**src/rtl/engine_csr_index_generator_pkg.sv**
```systemverilog
// Shared types for the CSR index generator: configuration, request and FSM state.
package engine_csr_index_generator_pkg;

  localparam int INDEX_W    = 32;
  localparam int ID_W       = 8;
  localparam int META_TAG_W = 16;

  typedef struct packed {
    logic [ID_W-1:0]       id_cu;
    logic [ID_W-1:0]       id_bundle;
    logic [ID_W-1:0]       id_lane;
    logic [ID_W-1:0]       id_engine;
    logic [ID_W-1:0]       id_module;
    logic [META_TAG_W-1:0] tag;
  } CSRIndexMeta;

  typedef struct packed {
    logic [INDEX_W-1:0] index_start;
    logic [INDEX_W-1:0] index_end;
    logic [INDEX_W-1:0] array_size;
    CSRIndexMeta        meta;
  } CSRIndexConfigurationPayload;

  typedef struct packed {
    logic                        valid;
    CSRIndexConfigurationPayload payload;
  } CSRIndexConfiguration;

  typedef struct packed {
    logic [INDEX_W-1:0] index;
    CSRIndexMeta        meta;
  } CSRIndexRequestPayload;

  typedef struct packed {
    logic                  valid;
    CSRIndexRequestPayload payload;
  } CSRIndexRequest;

  typedef enum logic [1:0] {
    IDLE = 2'd0,
    LOAD = 2'd1,
    BUSY = 2'd2,
    DONE = 2'd3
  } engine_csr_index_generator_state;

endpackage

```
**src/rtl/engine_csr_index_generator_counter.sv**
```systemverilog
// Loadable index register plus remaining down-counter; index wraps modulo 2^INDEX_WIDTH.
module engine_csr_index_counter #(
  parameter int INDEX_WIDTH = 32
) (
  input  logic                   ap_clk,
  input  logic                   areset,
  input  logic                   load,
  input  logic                   step,
  input  logic [INDEX_WIDTH-1:0] index_start,
  input  logic [INDEX_WIDTH-1:0] count,
  output logic [INDEX_WIDTH-1:0] index,
  output logic                   last,
  output logic                   zero
);

  logic [INDEX_WIDTH-1:0] index_q, index_d;
  logic [INDEX_WIDTH-1:0] remaining_q, remaining_d;

  always_comb begin
    index_d     = index_q;
    remaining_d = remaining_q;
    if (load) begin
      index_d     = index_start;
      remaining_d = count;
    end else if (step) begin
      index_d     = index_q + INDEX_WIDTH'(1);
      remaining_d = remaining_q - INDEX_WIDTH'(1);
    end
  end

  always_ff @(posedge ap_clk or posedge areset) begin
    if (areset) begin
      index_q     <= '0;
      remaining_q <= '0;
    end else begin
      index_q     <= index_d;
      remaining_q <= remaining_d;
    end
  end

  assign index = index_q;
  assign last  = (remaining_q == INDEX_WIDTH'(1));
  assign zero  = (remaining_q == '0);

endmodule

```
**src/rtl/engine_csr_index_generator.sv**
```systemverilog
// Expands one CSR index configuration into a stream of consecutive index requests.
// ENGINE_CSR_INDEX_GENERATOR_LAST_EN enables request_last_out; otherwise it is tied low.
module engine_csr_index_generator
  import engine_csr_index_generator_pkg::*;
#(
  parameter int ID_CU       = 0,
  parameter int ID_BUNDLE   = 0,
  parameter int ID_LANE     = 0,
  parameter int ID_ENGINE   = 0,
  parameter int ID_MODULE   = 0,
  parameter int INDEX_WIDTH = 32
) (
  input  logic                 ap_clk,
  input  logic                 areset,
  input  CSRIndexConfiguration configure_engine_in,
  output logic                 configure_engine_ready,
  output CSRIndexRequest       request_out,
  input  logic                 request_ready_in,
  input  logic                 pause_in,
  output logic                 request_last_out,
  output logic                 done_out,
  output logic                 busy_out
);

  engine_csr_index_generator_state state_q, state_d;
  logic                  valid_q, valid_d;
  logic                  ready_q, ready_d;
  logic [META_TAG_W-1:0] tag_q, tag_d;

  logic                   cnt_load, cnt_step, cnt_last, cnt_zero;
  logic [INDEX_WIDTH-1:0] cnt_index;
  logic                   handshake;

  engine_csr_index_counter #(
    .INDEX_WIDTH(INDEX_WIDTH)
  ) u_counter (
    .ap_clk     (ap_clk),
    .areset     (areset),
    .load       (cnt_load),
    .step       (cnt_step),
    .index_start(configure_engine_in.payload.index_start),
    .count      (configure_engine_in.payload.array_size),
    .index      (cnt_index),
    .last       (cnt_last),
    .zero       (cnt_zero)
  );

  assign handshake = valid_q && request_ready_in;

  // The counter is loaded on acceptance so LOAD can decide on the zero flag.
  always_comb begin
    state_d  = state_q;
    valid_d  = valid_q;
    tag_d    = tag_q;
    cnt_load = 1'b0;
    cnt_step = 1'b0;
    case (state_q)
      IDLE: begin
        if (ready_q && configure_engine_in.valid) begin
          cnt_load = 1'b1;
          tag_d    = configure_engine_in.payload.meta.tag;
          state_d  = LOAD;
        end
      end
      LOAD: begin
        if (cnt_zero) begin
          state_d = DONE;
        end else begin
          state_d = BUSY;
          valid_d = !pause_in;
        end
      end
      BUSY: begin
        if (handshake) begin
          cnt_step = 1'b1;
          if (cnt_last) begin
            state_d = DONE;
            valid_d = 1'b0;
          end else begin
            valid_d = !pause_in;
          end
        end else if (!valid_q) begin
          valid_d = !pause_in;
        end
      end
      DONE: state_d = IDLE;
      default: begin
        state_d = IDLE;
        valid_d = 1'b0;
      end
    endcase
    ready_d = (state_d == IDLE);
  end

  always_ff @(posedge ap_clk or posedge areset) begin
    if (areset) begin
      state_q <= IDLE;
      valid_q <= 1'b0;
      ready_q <= 1'b0;
      tag_q   <= '0;
    end else begin
      state_q <= state_d;
      valid_q <= valid_d;
      ready_q <= ready_d;
      tag_q   <= tag_d;
    end
  end

  assign request_out.valid                   = valid_q;
  assign request_out.payload.index           = cnt_index;
  assign request_out.payload.meta.id_cu      = ID_W'(ID_CU);
  assign request_out.payload.meta.id_bundle  = ID_W'(ID_BUNDLE);
  assign request_out.payload.meta.id_lane    = ID_W'(ID_LANE);
  assign request_out.payload.meta.id_engine  = ID_W'(ID_ENGINE);
  assign request_out.payload.meta.id_module  = ID_W'(ID_MODULE);
  assign request_out.payload.meta.tag        = tag_q;

  assign configure_engine_ready = ready_q;
  assign done_out               = (state_q == DONE);
  assign busy_out               = (state_q != IDLE);

`ifdef ENGINE_CSR_INDEX_GENERATOR_LAST_EN
  assign request_last_out = valid_q && cnt_last;
`else
  assign request_last_out = 1'b0;
`endif

  // Termination is count-based, so index_end and upstream placement IDs are not consumed.
  logic unused_cfg;
  assign unused_cfg = ^{configure_engine_in.payload.index_end,
                        configure_engine_in.payload.meta.id_cu,
                        configure_engine_in.payload.meta.id_bundle,
                        configure_engine_in.payload.meta.id_lane,
                        configure_engine_in.payload.meta.id_engine,
                        configure_engine_in.payload.meta.id_module};

endmodule

```
**config.mk**
```make
export PLATFORM = ihp-sg13g2
export DESIGN_NAME = engine_csr_index_generator
export DESIGN_NICKNAME = d
export VERILOG_FILES = /design/src/rtl/engine_csr_index_generator_pkg.sv /design/src/rtl/engine_csr_index_generator_counter.sv /design/src/rtl/engine_csr_index_generator.sv
export SDC_FILE = /design/constraint.sdc
export NUM_CORES = 1
export LEC_CHECK = 0
export ABC_AREA = 1
export BUFFER_PORTS_ARGS = -buffer_cell sg13g2_buf_2
export CAP_MARGIN = 20
export CORE_AREA = 35 35 200 138
export DETAILED_ROUTE_END_ITERATION = 8
export DIE_AREA = 0 0 235 173
export PLACE_DENSITY = 0.95
export SETUP_SLACK_MARGIN = 0.05
export SLEW_MARGIN = 20
export SYNTH_ARGS = -nofsm -noshare
export SYNTH_HDL_FRONTEND = slang
export SYNTH_SLANG_ARGS = --single-unit
```
**constraint.sdc**
```tcl
create_clock -name ap_clk -period 5.5 [get_ports ap_clk]
set_clock_uncertainty 0.05 [all_clocks]
set_input_delay 0 -clock ap_clk [delete_from_list [all_inputs] [get_ports ap_clk]]
set_output_delay 0 -clock ap_clk [all_outputs]
set_load 0.03 [all_outputs]
```
==> summary.md, run 1 <==
| Metric | Value |
|---|---|
| Initial antenna violation count | 0 |
| Synthesis-to-layout area growth | 42.11% |
| Number of H-tree branching levels | 4 |
| Dominant synthesized flop cell | dfrbpq_1 |
| Startpoint type of the worst setup path | register |
| Number of standard cells after synthesis | 554 |
| Metal4 routing resource usage after global routing | 0.006096 |
| Pwr dens | 148.7 mW/mm² |
| Number of library cell types mapped by synthesis | 27 |
| Floorplan die height | 173 µm |
| Number of maximum-capacitance constraint violations | 0 |
| Area of the die | 0.04066 mm² |
| TritonCTS buffer count | 17 |
| GR Layer Usage Metal2 | 0.2150 |
| Routed vias | 4977 |
| Latest clock arrival within the worst-skew pair | 0.30 ns |
| Cell type with the largest total area after synthesis | dfrbpq_1 |
| Shortest clock period the worst path allows after layout | 3.336 ns |
| Setup Buffers After CTS | 0 |
| Endpoint of the most critical setup path | u_counter.index[31] |
| Count of final hold-check violations | 0 |
| Clock sinks | 84 |
| Final cell utilization of the core | 0.7333 |
| Max Freq | 0.2998 GHz |
| Share of cells above drive strength 1 | 0.2024 |
| Most area-consuming cells after synthesis | dfrbpq_1 49%, nand2_1 5.7%, buf_1 5.6%, o21ai_1 5.5%, a22oi_1 4.9% |
| Routability cong. | 0.6056 |
| First-pass iteration count of the detailed router | 5 |
| Clock-pin transition on the worst setup and hold timing paths | 0.03 ns |
| Final Net Count | 967 |
| R2R Setup Slk | 2.16 ns |
| Slew of the pin with the lowest slew margin | 0.3662 ns |
| Iteration-0 DRC Markers | 392 |
| Aggregate routed wire length | 26190 µm |
| Critical path origin | u_counter.index[0] |
| IO buf count | 136 |
| ANT cells | 0 |
| Share of the synthesized area in the top cell type | 0.4929 |
| Crit. path cell count | 16 |
| Dominant delay contributor by cell family on the critical path | simple AND/OR/NAND/NOR gates |
| Length in cells of the worst reg-to-reg path | 16 |
| Synth warnings | 1 |
| Pin count of the biggest net entering global routing | 17 |
| Pins over their fanout limit | 1 |
| Data required time at the worst endpoint | 5.62 ns |
| RSZ-0062 raised after global routing | no |
| Most used routing layer in global routing | Metal2 |
| Outcome | complete, but fails checks |
| Maximum count of clock buffers along a single path | 2 |
| Cell area after synthesis | 0.008350 mm² |
| Critical R2R Launch | u_counter.index[0] |
| Critical path start-end classification | reg -> reg |
| Hold Crit Class | in -> reg |
| Overflow left after global routing | 0 |
| Summed negative setup slack over all endpoints | 0 ns |
| Number of tap cells added at floorplan | 0 |
| Crit path top cell by count | nor3_2 |
| Total Routing Usage GR | 0.08228 |
| Drt wl/cell | 31.94 µm |
| Most frequent standard cell in the layout excluding fill and tap cells | buf_2 |
| Number of synthesized register bits | 84 |
| Critical Path Slowest Stage Cell | nand4_1 |
| Leak | 378.5 nW |
| Number of antenna-violating nets in the routed design | 0 |
| Kind of end point of the critical path | register |
| Placeable core region | 0.01618 mm² |
| Final count of pins violating max slew | 0 |
| Chip Width | 235 µm |
| Avg Inst Size Synth | 15.07 µm² |
| Delay of the slowest cell on the worst path | 0.32 ns |
| WHS | 0.05071 ns |
| Arrival time of data at the critical path endpoint | 3.46 ns |
| Tightest slew margin relative to the limit | 0.8540 |
| Max FO, Critical Path | 5 |
| Number of buffer and inverter stages on the critical path | 0 |
| Number of primary I/O pins | 250 |
| Number of rows in the core area | 26 |
| Final clock period utilization by the worst path | 0.6065 |
| TritonCTS clock tree | built |
| Via count normalized by instance count | 6.070 |
| CP cell instances | nand2_2 -> nor3_2 -> nand4_1 -> nor3_2 -> nand4_1 -> nor3_2 -> nand4_1 -> nor3_2 -> nand4_1 -> nor3_2 -> nand3_1 -> nor3_2 -> nand2_2 -> nand2_2 -> nand3_1 -> nand2_1 |
| First-pass GRT wire length | 37780 µm |
| Post-synthesis sequential area ratio | 0.4929 |
| Root cell of the clock tree | buf_8 |
| Final count of negative-setup-slack endpoints | 0 |
| Via count of the first global-routing pass | 4968 |
| Remaining DRCs | 0 |
| Violations in the final reports | fanout limit |
| Metal3 track utilization from global routing | 0.1178 |
| Worst R2R End | u_counter.index[31] |
| Most frequent cells in the layout | 136 x buf_2, 84 x dfrbpq_1, 83 x dlygate4sd3_1 |
| Initial core utilization | 0.5160 |
| Worst supply voltage drop on vdd | 0.009669 V |
| HPWL Detailed | 19740 µm |
[through the flow]
stage | worst slack (ns) | instance area, µm² | total power [mW] | std cells
floorplan | 2.905 | 8640 | 1.029 | 594
global route | 1.806 | 11870 | 1.814 | 820
CTS | 2.204 | 11870 | 1.764 | 820
detailed placement | 2.206 | 9696 | 1.086 | 708
global placement | 2.509 | 9696 | 1.078 | 708
finish | 2.164 | 11870 | 1.765 | 820
[kinds of logic (layout without fill, tap and decap cells)]
logic type,count (synthesis),in the layout,synth area share
muxes,16,16,0.03477
buffers and inverters,115,341,0.09150
other,1,41,0.0008693
and+or+nand+nor,201,201,0.2067
AOI/OAI and AO/OA,121,121,0.1454
xor gates and xnor gates,16,16,0.02782
DFF,84,84,0.4929
[layout make-up]
class	instances	area, µm²
clock buffers	17	749.3
clock inverters	12	65.32
fillers	671	4315
inverters	49	266.7
multi-input cells	354	3464
flip-flops and latches	84	4115
tie cells	41	297.6
repair buffers	263	2908
[worst min path at each step]
stage,cells past startpoint,end,start
3_5_place_dp,3,u_counter.remaining_q[2],configure_engine_in[58]
6_report,4,u_counter.remaining_q[16],request_ready_in
3_3_place_gp,3,u_counter.remaining_q[2],configure_engine_in[58]
4_1_cts,4,u_counter.remaining_q[16],request_ready_in
5_1_grt,5,u_counter.remaining_q[0],configure_engine_in[152]
2_1_floorplan,2,u_counter.remaining_q[2],configure_engine_in[58]
[metal layers]
| metal | vias up | wire length [µm] |
|---|---|---|
| Metal1 | 2389 | - |
| Metal2 | 2374 | 14370 |
| Metal3 | 214 | 10380 |
| Metal4 | 0 | 1434 |
| Metal5 | - | 0 |
[sequential cells by signal, summed over array words and instances (netlist names)]
name                    count
configure_engine_ready      1
state_q                     2
tag_q                      16
u_counter.index            32
u_counter.remaining_q      32
valid_q                     1
[Yosys cell counts, types with 7 or more instances]
cell type	instances
a22oi_1	38
inv_1	49
a21o_1	9
xnor2_1	12
a21oi_1	20
nand4_1	7
nand3_1	38
mux2_1	16
o21ai_1	51
nor2_1	43
dfrbpq_1	84
buf_1	64
nand2b_1	13
nand2_1	65
[worst min-delay path, delay by kind of cell]
family / cells / cell delay [ns]
AOI/OAI and AO/OA: 1 / 0.10
and+or+nand+nor: 2 / 0.17
buffers and inverters: 1 / 0.06
[where the power goes]
part / total (mW) / switching, mW / internal [mW]
registers: 0.913 / 0.0276 / 0.885
logic: 0.214 / 0.121 / 0.0932
clock network: 0.638 / 0.197 / 0.441
[repair_timing]
action,CTS,global route
endpoints found under the setup margin,0,0
resized for setup,0,0
endpoints found under the hold margin,84,0
hold buffers,83,0
No activity file was read; power rests on OpenSTA's default activity.
==> inputs of run 2 (changes only) <==
- ABC_AREA: 1 -> 0
- CORE_AREA: 35 35 200 138 -> 35 35 219 149
- DIE_AREA: 0 0 235 173 -> 0 0 254 184
- PLACE_DENSITY: 0.95 -> 0.85
- clock period: 5.5 -> 2.84 ns (I/O delays scaled with it)
==> run 2 against run 1 <==
The run still ends with fanout limit unresolved. Clock power up 96%. Register-to-register slack worse by 1.2 ns. Sequential share of layout area shrank 1.0 points. Critical endpoint is now u_counter.index[15]. Largest power group unchanged.
==> summary.md, run 2 <==
| Metric | Value |
|---|---|
| Metal4 routing resource usage after global routing | 0 (-0.006096) |
| Maximum count of clock buffers along a single path | 2 (unchanged) |
| Clock sinks | 84 (unchanged) |
| Aggregate routed wire length | 26150 µm (-0.16%) |
| Dpl cells | 715 (+0.99%) |
| Number of synthesized register bits | 84 (unchanged) |
| Pins over their fanout limit | 1 (unchanged) |
| Leading cell types by count after synthesis | 84 x dfrbpq_1, 60 x buf_1, 55 x nand2_1 |
| Tightest slew margin relative to the limit | 0.8338 (-0.02020) |
| Metal2 WL | 13760 µm (-4.3%) |
| Clock-pin transition on the worst setup and hold timing paths | 0.03 ns (about the same) |
| Switching share of power | 0.3162 (+0.1207) |
| IO buf count | 136 (unchanged) |
| Cell type with the largest total area after synthesis | dfrbpq_1 |
| Metal3 track utilization from global routing | 0.1200 (+0.002195) |
| Largest family of logic cells by synthesized area | simple AND/OR/NAND/NOR gates |
| Post-synthesis compound-gate area fraction | 0.1140 (-0.03149) |
| First-pass GRT wire length | 38230 µm (+1.2%) |
| Critical path start-end classification | reg -> reg |
| Final instance area | 0.01222 mm² (+3.0%) |
| Routed vias | 4863 (-2.3%) |
| Startpoint type of the worst setup path | register |
| Remaining DRCs | 0 (unchanged) |
| Synthesis-to-layout area growth | 38.66% |
| Length in cells of the worst reg-to-reg path | 7 (-9) |
| Final clock period utilization by the worst path | 0.6531 (+0.04656) |
| Chip Width | 254 µm (+8.1%) |
| Most area-consuming cells after synthesis | dfrbpq_1 47%, buf_1 4.9%, o21ai_1 4.7%, nand3_1 4.6%, nand2_1 4.5% |
| Share of the synthesized area in the top cell type | 0.4669 (-0.02601) |
| Slew of the pin with the lowest slew margin | 0.4168 ns (+0.05064 ns) |
| TritonCTS clock tree | built |
| Placed Instance Area | 0.01005 mm² (+3.7%) |
| Root cell of the clock tree | buf_8 |
| Simple-gate share of the synthesized area | 0.2689 (+0.06218) |
| First-pass iteration count of the detailed router | 4 (-1) |
| Number of maximum-capacitance constraint violations | 0 (unchanged) |
| HPWL Detailed | 20250 µm (+2.6%) |
| Most used routing layer in global routing | Metal2 |
| Xor-xnor portion of the synthesized cell area | 0.02635 (-0.001468) |
| Number of standard cells after synthesis | 572 (+3.2%) |
| Pin count of the biggest net entering global routing | 17 (unchanged) |
| Most frequent standard cell in the layout excluding fill and tap cells | buf_2 |
| Initial antenna violation count | 0 (unchanged) |
| Number of tap cells added at floorplan | 0 (unchanged) |
| Worst Hold Launch | request_ready_in |
| Total Routing Usage GR | 0.07239 (-0.009892) |
| Routability cong. | 0.5494 (-9.3%) |
| Data required time at the worst endpoint | 2.96 ns (-2.66 ns) |
| Worst R2R End | u_counter.index[15] |
| Latest clock arrival within the worst-skew pair | 0.29 ns (about the same) |
| Area of the die | 0.04674 mm² (+15%) |
| Count of final hold-check violations | 0 (unchanged) |
| Max FO, Critical Path | 8 (+3) |
| Internal power summed over all cells | 3.926 mW (+180%) |
| Placeable core region | 0.02015 mm² (+25%) |
| Initial core utilization | 0.4374 (-0.07865) |
| Arrival time of data at the critical path endpoint | 1.98 ns (-1.48 ns) |
| Post-synthesis sequential area ratio | 0.4669 (-0.02601) |
| Via count normalized by instance count | 5.880 (-3.1%) |
| Final count of negative-setup-slack endpoints | 0 (unchanged) |
| Metal4 wire length | 661 µm (-54%) |
| Cell area after synthesis | 0.008814 mm² (+5.6%) |
| Layout Cells excl Fill | 827 (+0.85%) |
| Dominant cell by count in the synthesized netlist | dfrbpq_1 |
| Relative contribution of the clock network to total power | 0.217 (-0.145) |
| Max Freq | 0.5392 GHz (+80%) |
| Final count of pins violating max slew | 0 (unchanged) |
| ANT cells | 0 (unchanged) |
| Number of library cell types mapped by synthesis | 33 (+22%) |
| Fraction of power consumed by sequential logic | 0.477 (-0.040) |
| Switching power total | 1.816 mW (+430%) |
| Worst supply voltage drop on vdd | 0.007891 V (-18%) |
| Hold Crit Class | in -> reg |
| Avg Inst Size Synth | 15.41 µm² (+2.2%) |
| Outcome | complete, but fails checks |
| Violations in the final reports | fanout limit |
| Number of antenna-violating nets in the routed design | 0 (unchanged) |
| GR Layer Usage Metal2 | 0.1754 (-0.03964) |
| Iteration-0 DRC Markers | 218 (-44%) |
| RSZ-0062 raised after global routing | no |
| R2R Setup Slk | 0.99 ns (-1.18 ns) |
| Hold Path Stages | 4 (unchanged) |
| Share of cells above drive strength 1 | 0.1983 (-0.004132) |
| Shortest clock period the worst path allows after layout | 1.855 ns (-1.481 ns) |
| Number of H-tree branching levels | 4 (unchanged) |
| Metal3 wire len | 11710 µm (+13%) |
| Final Net Count | 974 (+0.72%) |
| Number of rows in the core area | 29 (+12%) |
| Kind of end point of the critical path | register |
| Leak | 588.5 nW (+55%) |
| TritonCTS buffer count | 17 (unchanged) |
| Drt wl/cell | 31.62 µm (-1.0%) |
| Dominant synthesized flop cell | dfrbpq_1 |
| Via count of the first global-routing pass | 5099 (+2.6%) |
| Number of primary I/O pins | 250 (unchanged) |
| Critical R2R Launch | u_counter.index[0] |
| Pwr dens | 469.9 mW/mm² (+220%) |
| Worst-case hold path end point | u_counter.remaining_q[3] |
| Post-CTS resize count | 0 (unchanged) |
| Summed negative setup slack over all endpoints | 0 ns (unchanged) |
| Most frequent cells in the layout | 136 x buf_2, 84 x dfrbpq_1, 83 x dlygate4sd3_1 |
| Overflow left after global routing | 0 (unchanged) |
| Synth warnings | 1 (unchanged) |
| Floorplan die height | 184 µm (+6.4%) |
| Share of synthesized area spent on multiplexers | 0.03500 (+0.0002237) |
| Combinational group share of total power | 0.306 (+0.185) |
## run 2: repair_timing
action	in CTS	in global routing
hold buffers	83	0
setup buffers	0	0
hold endpoints to repair	82	0
## run 2: worst max path at each step
| stage | slack (ns) | start | cells after the start | end |
|---|---|---|---|---|
| floorplan | 1.13 | areset | 1 | configure_engine_ready |
| global placement | 1.02 | u_counter.index[0] | 7 | u_counter.index[15] |
| detailed placement | 0.99 | state_q[0] | 9 | u_counter.index[26] |
| CTS | 1.00 | u_counter.index[0] | 7 | u_counter.index[15] |
| global route | 0.79 | u_counter.index[0] | 7 | u_counter.index[15] |
| finish | 0.99 | u_counter.index[0] | 7 | u_counter.index[15] |
## run 2: worst max-delay path: stages, from the launching register on
cell      delay (ns)
dfrbpq_1        0.24
nand3_1         0.20
nor4_2          0.42
buf_1           0.24
buf_1           0.20
nand4_1         0.18
o21ai_1         0.12
nand2b_1        0.08
## run 2: cell type report
type	count	area (µm²)
Fill cell	1039	7931
Inverter	30	163.3
Clock buffer	17	749.3
Sequential cell	84	4115
Tie cell	41	297.6
Clock inverter	12	65.32
Timing Repair Buffer	264	2916
Multi-Input combinational cell	379	3915
## run 2: cells by family (layout without fill, tap and decap cells)
| family | Yosys count | count (layout) |
|---|---|---|
| simple gates | 246 | 246 |
| buf+inv | 108 | 323 |
| compound gates | 100 | 100 |
| flops | 84 | 84 |
| mux | 17 | 17 |
| xor+xnor | 16 | 16 |
| other cells | 1 | 41 |
## run 2: power by group through the flow
stage | logic [mW] | clock network [mW] | registers [mW]
final | 1.76 | 1.25 | 2.74
after global routing | 1.93 | 1.30 | 2.79
after CTS | 1.76 | 1.26 | 2.73
after detailed placement | 1.68 | 0 | 2.74
after global placement | 1.64 | 0 | 2.72
after floorplan | 0.886 | 0 | 2.93
## run 2: routing by layer
metal,vias up,part of all wire
Metal1,2507,-
Metal2,2241,0.53
Metal3,111,0.45
Metal4,4,0.025
Metal5,-,0.00054
## run 2: metrics by stage
| step | hold slack, ns | power (mW) | util | setup WS [ns] |
|---|---|---|---|---|
| 2_1_floorplan | 0.04557 | 3.818 | - | 1.127 |
| 3_3_place_gp | 0.1120 | 4.357 | 0.4988 | 1.021 |
| 3_5_place_dp | 0.1143 | 4.418 | 0.4988 | 0.9902 |
| 4_1_cts | 0.02525 | 5.748 | 0.6065 | 1.000 |
| 5_1_grt | 0.08082 | 6.024 | 0.6065 | 0.7946 |
| 6_report | 0.04631 | 5.743 | 0.6065 | 0.9853 |
==> inputs of run 3 (changes only) <==
- ABC_AREA: 0 -> 1
- CORE_AREA: 35 35 219 149 -> 35 35 214 146
- DIE_AREA: 0 0 254 184 -> 0 0 249 181
- PLACE_DENSITY: 0.85 -> 0.86
- clock period: 2.84 -> 1.7 ns (I/O delays scaled with it)
==> run 3 against run 2 <==
Die area is 3.6% lower. Flip-flop and latch count stayed put. Sequential share of layout area is 2.6 points lower. Power is 3.4% higher. Sequential power is 7.3% higher. Core utilization is 9.6 points higher. Clock power is 68% higher. Via count is 11% higher. The run ends with fanout limit, setup timing unresolved. Non-clock buffer count is 129 higher. Maximum frequency is 21% lower. Design area is 8.6% higher.
==> summary.md, run 3 (synthesis gave the netlist of run 1 again) <==
| Metric | Value |
|---|---|
| Outcome | complete, but fails checks |
| Violations in the final reports | fanout limit, setup timing |
| Leak | 477.6 nW (-19%) |
| Placeable core region | 0.01890 mm² (-6.2%) |
| Final count of negative-setup-slack endpoints | 34 (+34) |
| Share of cells above drive strength 1 | 0.2758 (+0.07748) |
| Initial core utilization | 0.4418 (+0.004438) |
| TritonCTS buffer count | 17 (unchanged) |
| Switching share of power | 0.2074 (-0.1088) |
| Number of maximum-capacitance constraint violations | 0 (unchanged) |
| Via count of the first global-routing pass | 5583 (+9.5%) |
| Fill cell count | 822 (-21%) |
| Number of primary I/O pins | 250 (unchanged) |
| Latest clock arrival within the worst-skew pair | 0.29 ns (about the same) |
| Fraction of power consumed by sequential logic | 0.495 (+0.018) |
| Pin count of the biggest net entering global routing | 17 (unchanged) |
| IO buf count | 136 (unchanged) |
| Number of antenna-violating nets in the routed design | 0 (unchanged) |
| Clock-pin transition on the worst setup and hold timing paths | 0.03 ns (about the same) |
| Remaining DRCs | 0 (unchanged) |
| Number of tap cells added at floorplan | 0 (unchanged) |
| Final count of pins violating max slew | 0 (unchanged) |
| Placed Instance Area | 0.01037 mm² (+3.2%) |
| Relative contribution of the clock network to total power | 0.353 (+0.136) |
| ANT cells | 0 (unchanged) |
| Number of rows in the core area | 28 (-3.4%) |
| Length in cells of the worst reg-to-reg path | 25 (+18) |
| Count of final hold-check violations | 0 (unchanged) |
| Critical path start-end classification | reg -> reg |
| Critical Path Slowest Stage Cell | dfrbpq_2 |
| Arrival time of data at the critical path endpoint | 2.49 ns (+0.51 ns) |
| Initial antenna violation count | 0 (unchanged) |
| Max Freq | 0.4243 GHz (-21%) |
| Root cell of the clock tree | buf_8 |
| Switching power total | 1.232 mW (-32%) |
| Hold Crit Class | in -> reg |
| Pwr dens | 447.3 mW/mm² (-4.8%) |
| Metal3 wire len | 11080 µm (-5.4%) |
| Crit path top cell by count | buf_1 |
| Max FO, Critical Path | 3 (-5) |
| Overflow left after global routing | 0 (unchanged) |
| Floorplan die height | 181 µm (-1.6%) |
| Most frequent standard cell in the layout excluding fill and tap cells | buf_2 |
| Shortest clock period the worst path allows after layout | 2.357 ns (+0.5019 ns) |
| Maximum count of clock buffers along a single path | 2 (unchanged) |
| Number of H-tree branching levels | 4 (unchanged) |
| Metal4 wire length | 1479 µm (+120%) |
| Startpoint type of the worst setup path | register |
| Clock sinks | 84 (unchanged) |
| Total Routing Usage GR | 0.08132 (+0.008925) |
| Chip Width | 249 µm (-2.0%) |
| Slew of the pin with the lowest slew margin | 0.2746 ns (-0.1422 ns) |
| Combinational group share of total power | 0.152 (-0.154) |
| Routability cong. | 0.5508 (+0.25%) |
| First-pass GRT wire length | 41590 µm (+8.8%) |
| Iteration-0 DRC Markers | 377 (+73%) |
| Most frequent cells in the layout | 161 x buf_2, 137 x buf_1, 84 x dlygate4sd3_1 |
| Area of the die | 0.04507 mm² (-3.6%) |
| Hold Path Stages | 3 (-1) |
| TritonCTS clock tree | built |
| Drt wl/cell | 30.03 µm (-5.0%) |
| Tightest slew margin relative to the limit | 0.8905 (+0.05673) |
| Pre-CTS setup slack | -0.5382 ns (-1.528 ns) |
| Layout Cells excl Fill | 950 (+15%) |
| Final cell utilization of the core | 0.7025 (+0.09601) |
| Dpl cells | 781 (+9.2%) |
| Internal power summed over all cells | 4.706 mW (+20%) |
| RSZ-0062 raised after global routing | yes |
| Kind of end point of the critical path | register |
| HPWL Detailed | 19550 µm (-3.5%) |
| Data required time at the worst endpoint | 1.83 ns (-1.13 ns) |
| Final clock period utilization by the worst path | 1.386 (+0.7332) |
| Final Net Count | 1097 (+13%) |
| Metal2 WL | 15910 µm (+16%) |
| Top sig layer | Metal5 |
| Final instance area | 0.01328 mm² (+8.6%) |
| Pins over their fanout limit | 1 (unchanged) |
| Aggregate routed wire length | 28530 µm (+9.1%) |
| First-pass iteration count of the detailed router | 5 (+1) |
| Synthesis-to-layout area growth | 59.00% |
| Routed vias | 5412 (+11%) |
| Via count normalized by instance count | 5.697 (-3.1%) |
| Final setup slack of the worst path | -0.6566 ns (-1.642 ns) |
| Worst supply voltage drop on vdd | 0.009281 V (+18%) |
| Delay of the slowest cell on the worst path | 0.19 ns (-0.23 ns) |
==> run 3: critical path, delay by kind of cell, from the launching register on <==
family | cells | cell delay, ns
compound gates | 1 | 0.05
buf+inv | 14 | 1.06
flops | 1 | 0.19
simple gates | 10 | 0.90
==> run 3: final timing paths <==
kind / start / to / slack, ns
worst max register to register: u_counter.remaining_q[0] / u_counter.remaining_q[15] / -0.66
min in group asynchronous: areset / u_counter.remaining_q[17] / 0.31
worst max-delay path: u_counter.remaining_q[0] / u_counter.remaining_q[15] / -0.66
worst min register to register: valid_q / valid_q / 0.25
max in group asynchronous: areset / u_counter.index[2] / 0.72
worst min-delay path: configure_engine_in[1] / tag_q[1] / 0.21
==> run 3: cell type report <==
class / instances / area (µm²) / area share
clock buffers: 17 / 749.3 / 0.05644
clock inverters: 12 / 65.32 / 0.004920
inverters: 49 / 308.4 / 0.02323
multi-input cells: 354 / 3654 / 0.2752
flip-flops and latches: 84 / 4124 / 0.3106
tie cells: 41 / 297.6 / 0.02241
repair buffers: 393 / 4077 / 0.3071
==> run 3: repair_timing <==
item                       4_1_cts  5_1_grt
hold endpoints to repair        82        0
pin swaps                       20       21
setup buffers                   86       37
setup endpoints to repair       28       47
hold buffers                    84        0
gates resized for setup         24       48
==> run 3: metrics by stage <==
stage                     TNS (ns)  hold slack, ns  power (mW)
after floorplan             -9.920         0.04955       3.343
after global placement      -4.415          0.1251       3.600
after detailed placement    -7.226          0.1245       3.611
after CTS                   -8.193          0.1777       5.893
after global routing        -19.90          0.1967       6.110
final                       -15.61          0.2144       5.938
==> run 3: routing by layer <==
metal / vias to the layer above / track usage
Metal3: 231 / 0.1161
Metal4: 10 / 0.005051
Metal2: 2516 / 0.2142
Metal1: 2655 / -
Metal5: - / 0
==> run 3: power groups by stage <==
stage	logic (mW)	registers, mW	clock network [mW]
3_3_place_gp	0.657	2.94	0
2_1_floorplan	0.332	3.01	0
4_1_cts	0.870	2.93	2.10
5_1_grt	0.982	2.94	2.18
3_5_place_dp	0.662	2.95	0
6_report	0.904	2.94	2.10
